### config.mk
export PLATFORM = asap7
export DESIGN_NAME = mem_arbiter
export DESIGN_NICKNAME = d
export VERILOG_FILES = /design/src/rtl/mem_arbiter.sv
export SDC_FILE = /design/constraint.sdc
export NUM_CORES = 1
export LEC_CHECK = 0
export BUFFER_PORTS_ARGS = -buffer_cell BUFx4_ASAP7_75t_R
export CAP_MARGIN = 15
export CORE_MARGIN = 1.2
export CORE_UTILIZATION = 31
export CORNER = WC
export CTS_CLUSTER_SIZE = 24
export DETAILED_ROUTE_END_ITERATION = 16
export SYNTH_ARGS = -nofsm -noshare
export SYNTH_HDL_FRONTEND = slang
export SYNTH_SLANG_ARGS = --single-unit
### constraint.sdc
# times in ps, capacitances in fF
create_clock -name clk -period 968 [get_ports clk]
set_clock_uncertainty 10 [all_clocks]
set_input_delay 48.4 -clock clk [delete_from_list [all_inputs] [get_ports clk]]
set_output_delay 48.4 -clock clk [all_outputs]
set_load 1 [all_outputs]
### src/rtl/mem_arbiter.sv
// Single-ported RAM arbiter between instruction fetch (IF) and load/store (MEM).
// MEM has priority; IF wins after STARVE_MAX consecutive lost arbitrations.
//
// state | meaning
// IDLE  | no access in flight, arbitrating on current requests
// BUSY  | RAM cycle in progress, ram_ce held for LATENCY cycles
// DONE  | owner ack cycle, arbitrating again so accesses can chain
module mem_arbiter #(
    parameter int LATENCY    = 2,
    parameter int STARVE_MAX = 3
) (
    input  logic        clk,
    input  logic        rst,
    input  logic        if_req,
    input  logic [31:0] if_addr,
    output logic [31:0] if_rdata,
    output logic        if_ack,
    input  logic        mem_req,
    input  logic        mem_we,
    input  logic [3:0]  mem_sel,
    input  logic [31:0] mem_addr,
    input  logic [31:0] mem_wdata,
    output logic [31:0] mem_rdata,
    output logic        mem_ack,
    output logic        ram_ce,
    output logic        ram_we,
    output logic [3:0]  ram_sel,
    output logic [31:0] ram_addr,
    output logic [31:0] ram_wdata,
    input  logic [31:0] ram_rdata,
    output logic        stall_if,
    output logic        stall_mem
);

    localparam logic [1:0] IDLE = 2'd0;
    localparam logic [1:0] BUSY = 2'd1;
    localparam logic [1:0] DONE = 2'd2;

    localparam logic [3:0] LAT_LAST  = 4'(LATENCY - 1);
    localparam logic [3:0] STARVE_LIM = 4'(STARVE_MAX);

    logic [1:0]  state;
    logic [3:0]  cnt;
    logic [3:0]  starve;
    logic        owner_mem;
    logic [31:0] lat_addr;
    logic [31:0] lat_wdata;
    logic        lat_we;
    logic [3:0]  lat_sel;

    logic arb_en;
    logic both_req;
    logic grant_if;
    logic grant_mem;
    logic last_beat;

    always_comb begin
        arb_en    = (state == IDLE) || (state == DONE);
        both_req  = if_req & mem_req;
        grant_if  = arb_en & if_req & (~mem_req | (starve == STARVE_LIM));
        grant_mem = arb_en & mem_req & ~grant_if;
        last_beat = (state == BUSY) && (cnt == LAT_LAST);
    end

    always_ff @(posedge clk or negedge rst) begin
        if (!rst) begin
            state     <= IDLE;
            cnt       <= 4'd0;
            starve    <= 4'd0;
            owner_mem <= 1'b0;
            lat_addr  <= 32'd0;
            lat_wdata <= 32'd0;
            lat_we    <= 1'b0;
            lat_sel   <= 4'd0;
            if_ack    <= 1'b0;
            mem_ack   <= 1'b0;
            if_rdata  <= 32'd0;
            mem_rdata <= 32'd0;
        end else begin
            if_ack  <= 1'b0;
            mem_ack <= 1'b0;

            case (state)
                IDLE, DONE: begin
                    if (grant_if) begin
                        state     <= BUSY;
                        cnt       <= 4'd0;
                        owner_mem <= 1'b0;
                        lat_addr  <= if_addr;
                        lat_we    <= 1'b0;
                        lat_sel   <= 4'b1111;
                        lat_wdata <= 32'd0;
                    end else if (grant_mem) begin
                        state     <= BUSY;
                        cnt       <= 4'd0;
                        owner_mem <= 1'b1;
                        lat_addr  <= mem_addr;
                        lat_we    <= mem_we;
                        lat_sel   <= mem_sel;
                        lat_wdata <= mem_wdata;
                    end else begin
                        state <= IDLE;
                    end
                end
                BUSY: begin
                    cnt <= cnt + 4'd1;
                    if (last_beat) begin
                        state <= DONE;
                        if (owner_mem) begin
                            mem_ack <= 1'b1;
                            if (!lat_we)
                                mem_rdata <= ram_rdata;
                        end else begin
                            if_ack   <= 1'b1;
                            if_rdata <= ram_rdata;
                        end
                    end
                end
                default: state <= IDLE;
            endcase

            // starve never exceeds STARVE_LIM because IF wins once it is reached
            if (grant_if)
                starve <= 4'd0;
            else if (grant_mem && both_req)
                starve <= starve + 4'd1;
        end
    end

    always_comb begin
        ram_ce    = (state == BUSY);
        ram_we    = ram_ce & lat_we;
        ram_sel   = ram_ce ? lat_sel : 4'd0;
        ram_addr  = lat_addr;
        ram_wdata = lat_wdata;
        stall_if  = if_req & ~if_ack;
        stall_mem = mem_req & ~mem_ack;
    end

endmodule
==> results of run 1 <==
==> synthesized netlist by cell type, drive strengths merged <==
cell type	count	area [sq um]
AND4	34	3.57
AOI22	4	0.583
OA211	1	0.117
OAI21	3	0.350
OR2	1	0.0875
AO221	32	4.67
DFFASRHQN	146	55.3
OR3	1	0.0875
AND3	38	3.32
TIEHI	1	0.0437
NOR2	6	0.525
NAND3	2	0.321
AND5	3	0.525
AO32	33	3.85
AO21	73	6.44
INV	149	6.52
AOI21	2	0.233
BUF	78	6.84
AND2	41	3.59
NAND2	3	0.321
XOR2	1	0.160
OR4	1	0.117
==> metrics by stage <==
| step | cells | worst slack (ps) | total power, mW | utilization | cell area, sq um |
|---|---|---|---|---|---|
| 6_report | 1443 | 363 | 0.746 | 0.500 | 155 |
| 5_1_grt | 1443 | 344 | 0.777 | 0.500 | 155 |
| 2_1_floorplan | 798 | 564 | 0.474 | - | 104 |
| 3_3_place_gp | 1131 | 375 | 0.592 | 0.418 | 130 |
| 4_1_cts | 1392 | 365 | 0.748 | 0.488 | 151 |
| 3_5_place_dp | 1131 | 368 | 0.594 | 0.418 | 130 |
==> report_power, final <==
| part | total, mW | internal (mW) | switching [mW] |
|---|---|---|---|
| combinational | 0.373 | 0.210 | 0.162 |
| clock | 0.124 | 0.0689 | 0.0551 |
| sequential | 0.248 | 0.226 | 0.0223 |
==> critical path, stage by stage (launching register included) <==
cell and delay [ps]:
DFFASRHQNx1 123, INVx1 58, AND5x2 130, BUFx2 142
AND4x1 67, AO21x1 27
==> metal layers <==
metal	vias up	wire (um)	GRT usage
M7	-	0	0
M6	0	0	0
M5	0	103	0.0214
M4	127	407	0.0514
M3	691	1350	0.159
M2	4786	1030	0.179
M1	3297	-	-
==> logic make-up after synthesis <==
| logic type | after synthesis | share of synthesized area |
|---|---|---|
| compound gates | 148 | 0.166 |
| xor+xnor | 1 | 0.00164 |
| buf+inv | 227 | 0.137 |
| flops | 146 | 0.567 |
| other cells | 1 | 0.000448 |
| simple gates | 130 | 0.128 |
==> final timing paths <==
kind / end / start / cells after the start
worst max-delay path: mem_rdata[16] / state[0] / 5
worst min-delay path: if_rdata[16] / ram_rdata[16] / 4
max in group asynchronous: mem_rdata[16] / rst / 5
min in group asynchronous: ram_wdata[12] / rst / 5
worst max register to register: mem_rdata[16] / state[0] / 5
worst min register to register: mem_rdata[23] / mem_rdata[23] / 1
==> sequential cells by signal (all words and copies together), names as in the netlist, 2 cells and up <==
signal,flops
if_rdata,32
mem_rdata,32
ram_addr,32
ram_wdata,32
cnt,4
lat_sel,4
starve,4
state,2
==> layout by cell type, fill, tap and decap left out <==
cell and instances:
BUFx4 274, AO221x1 32, BUFx8 3, AND2x2 41, NAND2x1 2, OR4x2 1, TIEHIx1 146, NAND2x2 1
NOR2x1 6, AOI22x1 4, AND5x1 2, AND4x1 27, INVx1 148, DFFASRHQNx1 146, OR3x1 1, AND4x2 7
INVx2 1, AND3x1 38, INVx5 1, OA211x2 1, BUFx6f 1, INVx3 4, AND5x2 1, AO32x1 33
NAND3x1 2, OAI21x1 3, BUFx2 288, AO21x1 69, XOR2x2 1, OR2x2 1, AO21x2 4, INVx6 1
INVx4 2, AOI21x1 2, BUFx3 1, BUFx5 1, BUFx10 17
==> layout make-up <==
type                    count  area [sq um]
fillers                  1535           155
flip-flops and latches    146          55.3
repair buffers            565          49.4
multi-input cells         279          28.9
inverters                 149          6.53
tie cells                 146          6.39
clock buffers              20          3.92
well taps                 130          3.79
clock inverters             8         0.685
==> flow_summary.toml, run 1 <==
[timing]
setup_violations = 0
slew-limit-headroom = 0.289
final-hold-violation-count = 0
final_max_slew_viol_count = 0
period_minus_slack_ps = 605
whs_ps = 5.78
fin_crit_sh = 0.625
max_freq_ghz = 1.65
rsz0062_at_grt = "no"
tightest_slew_ps = 227
tns_ps = 0

[route]
finalWirelength_um = 2890
post_drt_wl_per_cell_um = 2.00
ant_nets = 0
num_vias = 8901
first_pass_iters = 4
drc = 0
vias_per_cell = 6.17
dr.first_iter.drc_count = 271

[clocking]
cts_max_path_buffers = 2
clk_pin_slew_ps = 23
hold_buffers = 233
root_buffer = "BUFx4"
cts_max_level = 4
cts.sinks = 146
cts_setup_buffers = 0
cts_tree = "built"
cts_inserted_buffers = 17
clock_latency_ps = 124

[floorplan]
rows = 65
core_sq_um = 310
boundaryPins = 275
die_w_um = 20.1
start_util = 0.315
dieArea_sq_um = 406
die_h_um = 20.1

[placement]
gp_congestion = 0.543
dp_hpwl_um = 1860
placement.io_buffers = 274

[worst_hold_path]
hp-class = "in -> reg"

[global_route]
grt_max_degree = 77
grt_pass1_vias = 8163
grt_pass1_wl_um = 4360
grtUsageTotal = 0.0834
overflow = 0

[synth]
ys_seq_elements = 146
synth_cell_type_count = 30
yosysWarnings = 1
netlist_area_sq_um = 97.6
synthCells = 653
ys_seq_area_frac = 0.567
avgSynthCellArea_sq_um = 0.149

[run]
cap_violations = 0

[setup_path]
cp.required_ps = 1047
critPathCaptureType = "register"
cp.arrival_ps = 684
worstSetupStartpointType = "register"
path_max_fanout = 40
crit_type = "reg -> reg"
r2r_slack_ps = 363

[finish]
synthToLayoutAreaGrowth_pct = 58.7
drive_gt1_frac = 0.497
n_antenna_cell = 0
nNetsFinal = 1441

[pwr]
ir_drop_mv = 1.26
p_per_area_nw_per_um2 = 4810
p_leak_nw = 1630

[run_status]
status = "finished, final reports clean"
Power figures use the tool's default switching activity.
==> run 2, diff against run 1 <==
==> constraint.sdc (replaced) <==
# times in ps, capacitances in fF
create_clock -name clk -period 600 [get_ports clk]
set_clock_uncertainty 10 [all_clocks]
set_input_delay 30 -clock clk [delete_from_list [all_inputs] [get_ports clk]]
set_output_delay 30 -clock clk [all_outputs]
set_load 1 [all_outputs]
==> run 2 against run 1 <==
Against the previous run:
- sequential share of layout area shrank 1.2 points
- critical path depth is the same
- total power grew 68%
- routed wire length grew 4.9%
- cell count grew 4.6%
- via count grew 4.4%
- global-route usage grew 0.073 points
- critical endpoint is now mem_rdata[2]
- fmax grew 16%
- non-clock buffer count grew 65
==> flow_summary.toml, run 2 (synthesis results as in run 1) <==
[floorplan]
start_util = 0.315
rows = 65
die_w_um = 20.1
dieArea_sq_um = 406
die_h_um = 20.1
core_sq_um = 310
boundaryPins = 275

[global_route]
overflow = 0
grt_pass1_vias = 8157
grtUsageTotal = 0.0841
grt_max_degree = 87
grt_pass1_wl_um = 4370

[clocking]
cts_max_path_buffers = 2
cts_tree = "built"
root_buffer = "BUFx4"
clock_latency_ps = 126
hold_buffers = 235
clk_pin_slew_ps = 25
cts_inserted_buffers = 17
cts.sinks = 146
cts_max_level = 4
cts_setup_buffers = 0

[setup_path]
slowest_delay_ps = 127
crit_path_start = "cnt[2]"
cp.required_ps = 681
cp.arrival_ps = 603
path_max_fanout = 40
reg2regPathDepth = 5
critical_path_buf_inv_count = 1
timing.rr.start = "cnt[2]"
worstSetupStartpointType = "register"
crit_chain = "AND2x2 -> AND5x2 -> BUFx2 -> AND4x2 -> AO21x1"
cp_slowest_cell = "BUFx2"
critPathCaptureType = "register"
crit_type = "reg -> reg"
r2r_slack_ps = 78
cpLargestDelayFamily = "simple AND/OR/NAND/NOR gates"
r2r-end = "mem_rdata[2]"

[finish]
layout_common_cells = "BUFx2 (353), BUFx4 (274), INVx1 (148), DFFASRHQNx1 (146), TIEHIx1 (146)"
synthToLayoutAreaGrowth_pct = 64.0
stdcell_count = 1510
nNetsFinal = 1506
n_antenna_cell = 0
drive_gt1_frac = 0.521
mostFrequentLayoutCell = "BUFx2"

[route]
wl_m3_um = 1420
drc = 0
routed-wl-m4_um = 432
dr.first_iter.drc_count = 284
first_pass_iters = 4
wl_m2_um = 1070
ant_nets = 0
post_drt_wl_per_cell_um = 2.01
vias_per_cell = 6.15
num_vias = 9289
finalWirelength_um = 3030

[timing]
max_freq_ghz = 1.92
tightest_slew_ps = 260
tns_ps = 0
setup_violations = 0
slew-limit-headroom = 0.189
layout_setup_ws_ps = 78.0
period_minus_slack_ps = 522
final-hold-violation-count = 0
rsz0062_at_grt = "no"
final_max_slew_viol_count = 0
fin_crit_sh = 0.870

[pwr]
p_switching_uw = 400
p_seq_frac = 0.321
p_total_mw = 1.25
pwr-share-comb = 0.511
swShare = 0.320
p_int_uw = 848
p_per_area_nw_per_um2 = 7800
ir_drop_mv = 2.16
p_leak_nw = 1710
clockPowerShare = 0.169

[placement]
placement.io_buffers = 274
gp_congestion = 0.548
dp_hpwl_um = 1860
place_inst = 1137
dp_slack_ps = 88.3

[run_status]
status = "finished, final reports clean"

[worst_hold_path]
hp-class = "in -> async"

[run]
cap_violations = 0
==> run 2: cell types whose count changed in the layout (fill, tap and decap cells not counted), sizes merged <==
| cell | before | now |
|---|---|---|
| INV | 157 | 156 |
| BUF | 585 | 653 |
==> run 2: worst register-to-register path: stages (launching register included) <==
cell and delay [ps]:
DFFASRHQNx1 103, AND2x2 42, AND5x2 95, BUFx2 128
AND4x2 87, AO21x1 26
==> run 2: per-layer routing <==
layer	vias to the layer above	part of all wire	GRT usage
M7	-	0	0
M6	0	0	0
M5	0	0.036	0.0226
M4	135	0.14	0.0516
M3	763	0.47	0.155
M2	4962	0.35	0.186
M1	3429	-	-
==> run 2: cell type report <==
class	count	area (sq um)
Clock buffer	23	4.40
Clock inverter	7	0.569
Tap cell	130	3.79
Tie cell	146	6.39
Timing Repair Buffer	630	54.2
Sequential cell	146	55.3
Inverter	149	6.53
Multi-Input combinational cell	279	28.9
Fill cell	1564	150
==> run 2: how the worst max path moves through the flow <==
stage / slack (ps) / end / cells after the start
floorplan: 196 / if_rdata[31] / 6
global placement: 91 / mem_rdata[1] / 5
detailed placement: 88 / mem_rdata[3] / 5
CTS: 84 / mem_rdata[3] / 5
global route: 71 / mem_rdata[13] / 5
finish: 78 / mem_rdata[2] / 5
==> run 2: stage by stage <==
stage / utilization / hold slack, ps / cell area, sq um
detailed placement: 0.420 / 60.8 / 130
finish: 0.517 / 6.60 / 160
global route: 0.517 / 1.06 / 160
floorplan: - / -8.25 / 104
global placement: 0.420 / 60.5 / 130
CTS: 0.491 / -45.6 / 152
==> run 2: power by group through the flow <==
stage | combinational [mW] | sequential (mW) | clock [mW]
floorplan | 0.363 | 0.400 | 0
detailed placement | 0.556 | 0.404 | 0
global route | 0.671 | 0.406 | 0.221
finish | 0.638 | 0.400 | 0.211
global placement | 0.555 | 0.403 | 0
CTS | 0.626 | 0.400 | 0.214
==> run 3, diff against run 2 <==
--- a/config.mk
+++ b/config.mk
@@ -12,6 +12,7 @@
 export CORNER = WC
 export CTS_CLUSTER_SIZE = 24
 export DETAILED_ROUTE_END_ITERATION = 16
+export PLACE_DENSITY = 0.56
 export SYNTH_ARGS = -nofsm -noshare
 export SYNTH_HDL_FRONTEND = slang
 export SYNTH_SLANG_ARGS = --single-unit
==> run 3 against run 2 <==
Against the previous run:
- count of clock-buffer cells in the layout is 1 lower
- sequential power is essentially flat
- die area unchanged
- highest routed layer unchanged
==> flow_summary.toml, run 3 (synthesis results as in run 1) <==
[setup_path]
worstSetupStartpointType = "register"
cp.arrival_ps = 597
crit_chain = "AND2x2 -> AND5x2 -> BUFx3 -> AND4x1 -> AO21x1"
cp.required_ps = 680
critPathCaptureType = "register"
slowest_delay_ps = 116
path_max_fanout = 55
cp_slowest_cell = "BUFx3"
crit_type = "reg -> reg"

[pwr]
clockPowerShare = 0.169
p_seq_frac = 0.322
ir_drop_mv = 1.98
pwr-share-comb = 0.508
p_switching_uw = 399
p_per_area_nw_per_um2 = 7760
p_int_uw = 841
swShare = 0.321
p_leak_nw = 1710
p_total_mw = 1.24

[finish]
n_antenna_cell = 0
drive_gt1_frac = 0.521
nNetsFinal = 1505
synthToLayoutAreaGrowth_pct = 63.9
fillers = 1583
layout_common_cells = "BUFx2 (351), BUFx4 (274), INVx1 (148), DFFASRHQNx1 (146), TIEHIx1 (146)"
mostFrequentLayoutCell = "BUFx2"

[route]
first_pass_iters = 4
ant_nets = 0
dr.first_iter.drc_count = 268
vias_per_cell = 5.98
num_vias = 9029
finalWirelength_um = 2900
drc = 0
post_drt_wl_per_cell_um = 1.92

[timing]
setup_violations = 0
final-hold-violation-count = 0
period_minus_slack_ps = 517
tns_ps = 0
fin_crit_sh = 0.862
slew-limit-headroom = 0.323
rsz0062_at_grt = "no"
final_max_slew_viol_count = 0
layout_setup_ws_ps = 82.5
max_freq_ghz = 1.93
tightest_slew_ps = 217

[global_route]
overflow = 0
grt_pass1_wl_um = 4300
grt_pass1_vias = 7993
grtUsageTotal = 0.0830
grt_max_degree = 73

[placement]
dp_hpwl_um = 1840
dp_slack_ps = 96.9
gp_congestion = 0.545
placement.io_buffers = 274

[clocking]
clock_latency_ps = 123
clk_pin_slew_ps = 25
hold_buffers = 235
cts_setup_buffers = 0
cts_inserted_buffers = 17
cts_max_level = 4
root_buffer = "BUFx4"
cts_tree = "built"
cts_max_path_buffers = 2
cts.sinks = 146

[run]
cap_violations = 0

[floorplan]
die_h_um = 20.1
start_util = 0.315
core_sq_um = 310
die_w_um = 20.1
rows = 65
dieArea_sq_um = 406
boundaryPins = 275

[worst_hold_path]
hp-class = "in -> reg"

[run_status]
status = "finished, final reports clean"
[run 3: power by group through the flow]
stage / combinational [mW] / sequential (mW) / clock, mW
6_report: 0.631 / 0.400 / 0.210
3_3_place_gp: 0.554 / 0.404 / 0
4_1_cts: 0.624 / 0.400 / 0.214
5_1_grt: 0.667 / 0.405 / 0.222
3_5_place_dp: 0.554 / 0.404 / 0
2_1_floorplan: 0.363 / 0.400 / 0
[run 3: final cells by class]
type / instances / area [sq um] / share of cell area
tap: 130 / 3.79 / 0.0237
sequential: 146 / 55.3 / 0.346
timing repair buffer: 629 / 54.1 / 0.338
clock inverter: 10 / 0.904 / 0.00565
multi-input combinational: 279 / 28.9 / 0.180
tie: 146 / 6.39 / 0.0399
inverter: 149 / 6.53 / 0.0408
clock buffer: 22 / 4.10 / 0.0256
[run 3: path summary, 6_finish.rpt]
| check | endpoint | slack, ps | depth (start not counted) | startpoint |
|---|---|---|---|---|
| max | mem_rdata[25] | 83 | 5 | cnt[2] |
| min reg2reg | mem_rdata[23] | 75 | 1 | mem_rdata[23] |
| min | if_rdata[26] | 10 | 5 | ram_rdata[26] |
| min in group asynchronous | ram_addr[8] | 12 | 5 | rst |
| max in group asynchronous | ram_wdata[23] | 496 | 5 | rst |
| max reg2reg | mem_rdata[25] | 83 | 5 | cnt[2] |
[run 3: critical path, delay by kind of cell, from the launching register on]
family	cells	cell delay, ps
DFF	1	104
buffers and inverters	1	116
and+or+nand+nor	3	204
AOI/OAI and AO/OA	1	26
[run 3: layer usage]
| metal | track usage | wire (um) | vias to the layer above |
|---|---|---|---|
| M4 | 0.0498 | 379 | 143 |
| M2 | 0.184 | 1070 | 4818 |
| M3 | 0.151 | 1330 | 639 |
| M6 | 0 | 0 | 0 |
| M5 | 0.0267 | 121 | 0 |
| M7 | 0 | 0 | - |
| M1 | - | - | 3429 |
[run 3: through the flow]
step | instance area, sq um | cells | hold slack, ps | utilization
CTS | 152 | 1403 | -47.1 | 0.491
global route | 160 | 1511 | 1.79 | 0.516
global placement | 130 | 1136 | 55.9 | 0.419
floorplan | 104 | 798 | -8.25 | -
detailed placement | 130 | 1136 | 56.0 | 0.419
finish | 160 | 1511 | 9.77 | 0.516
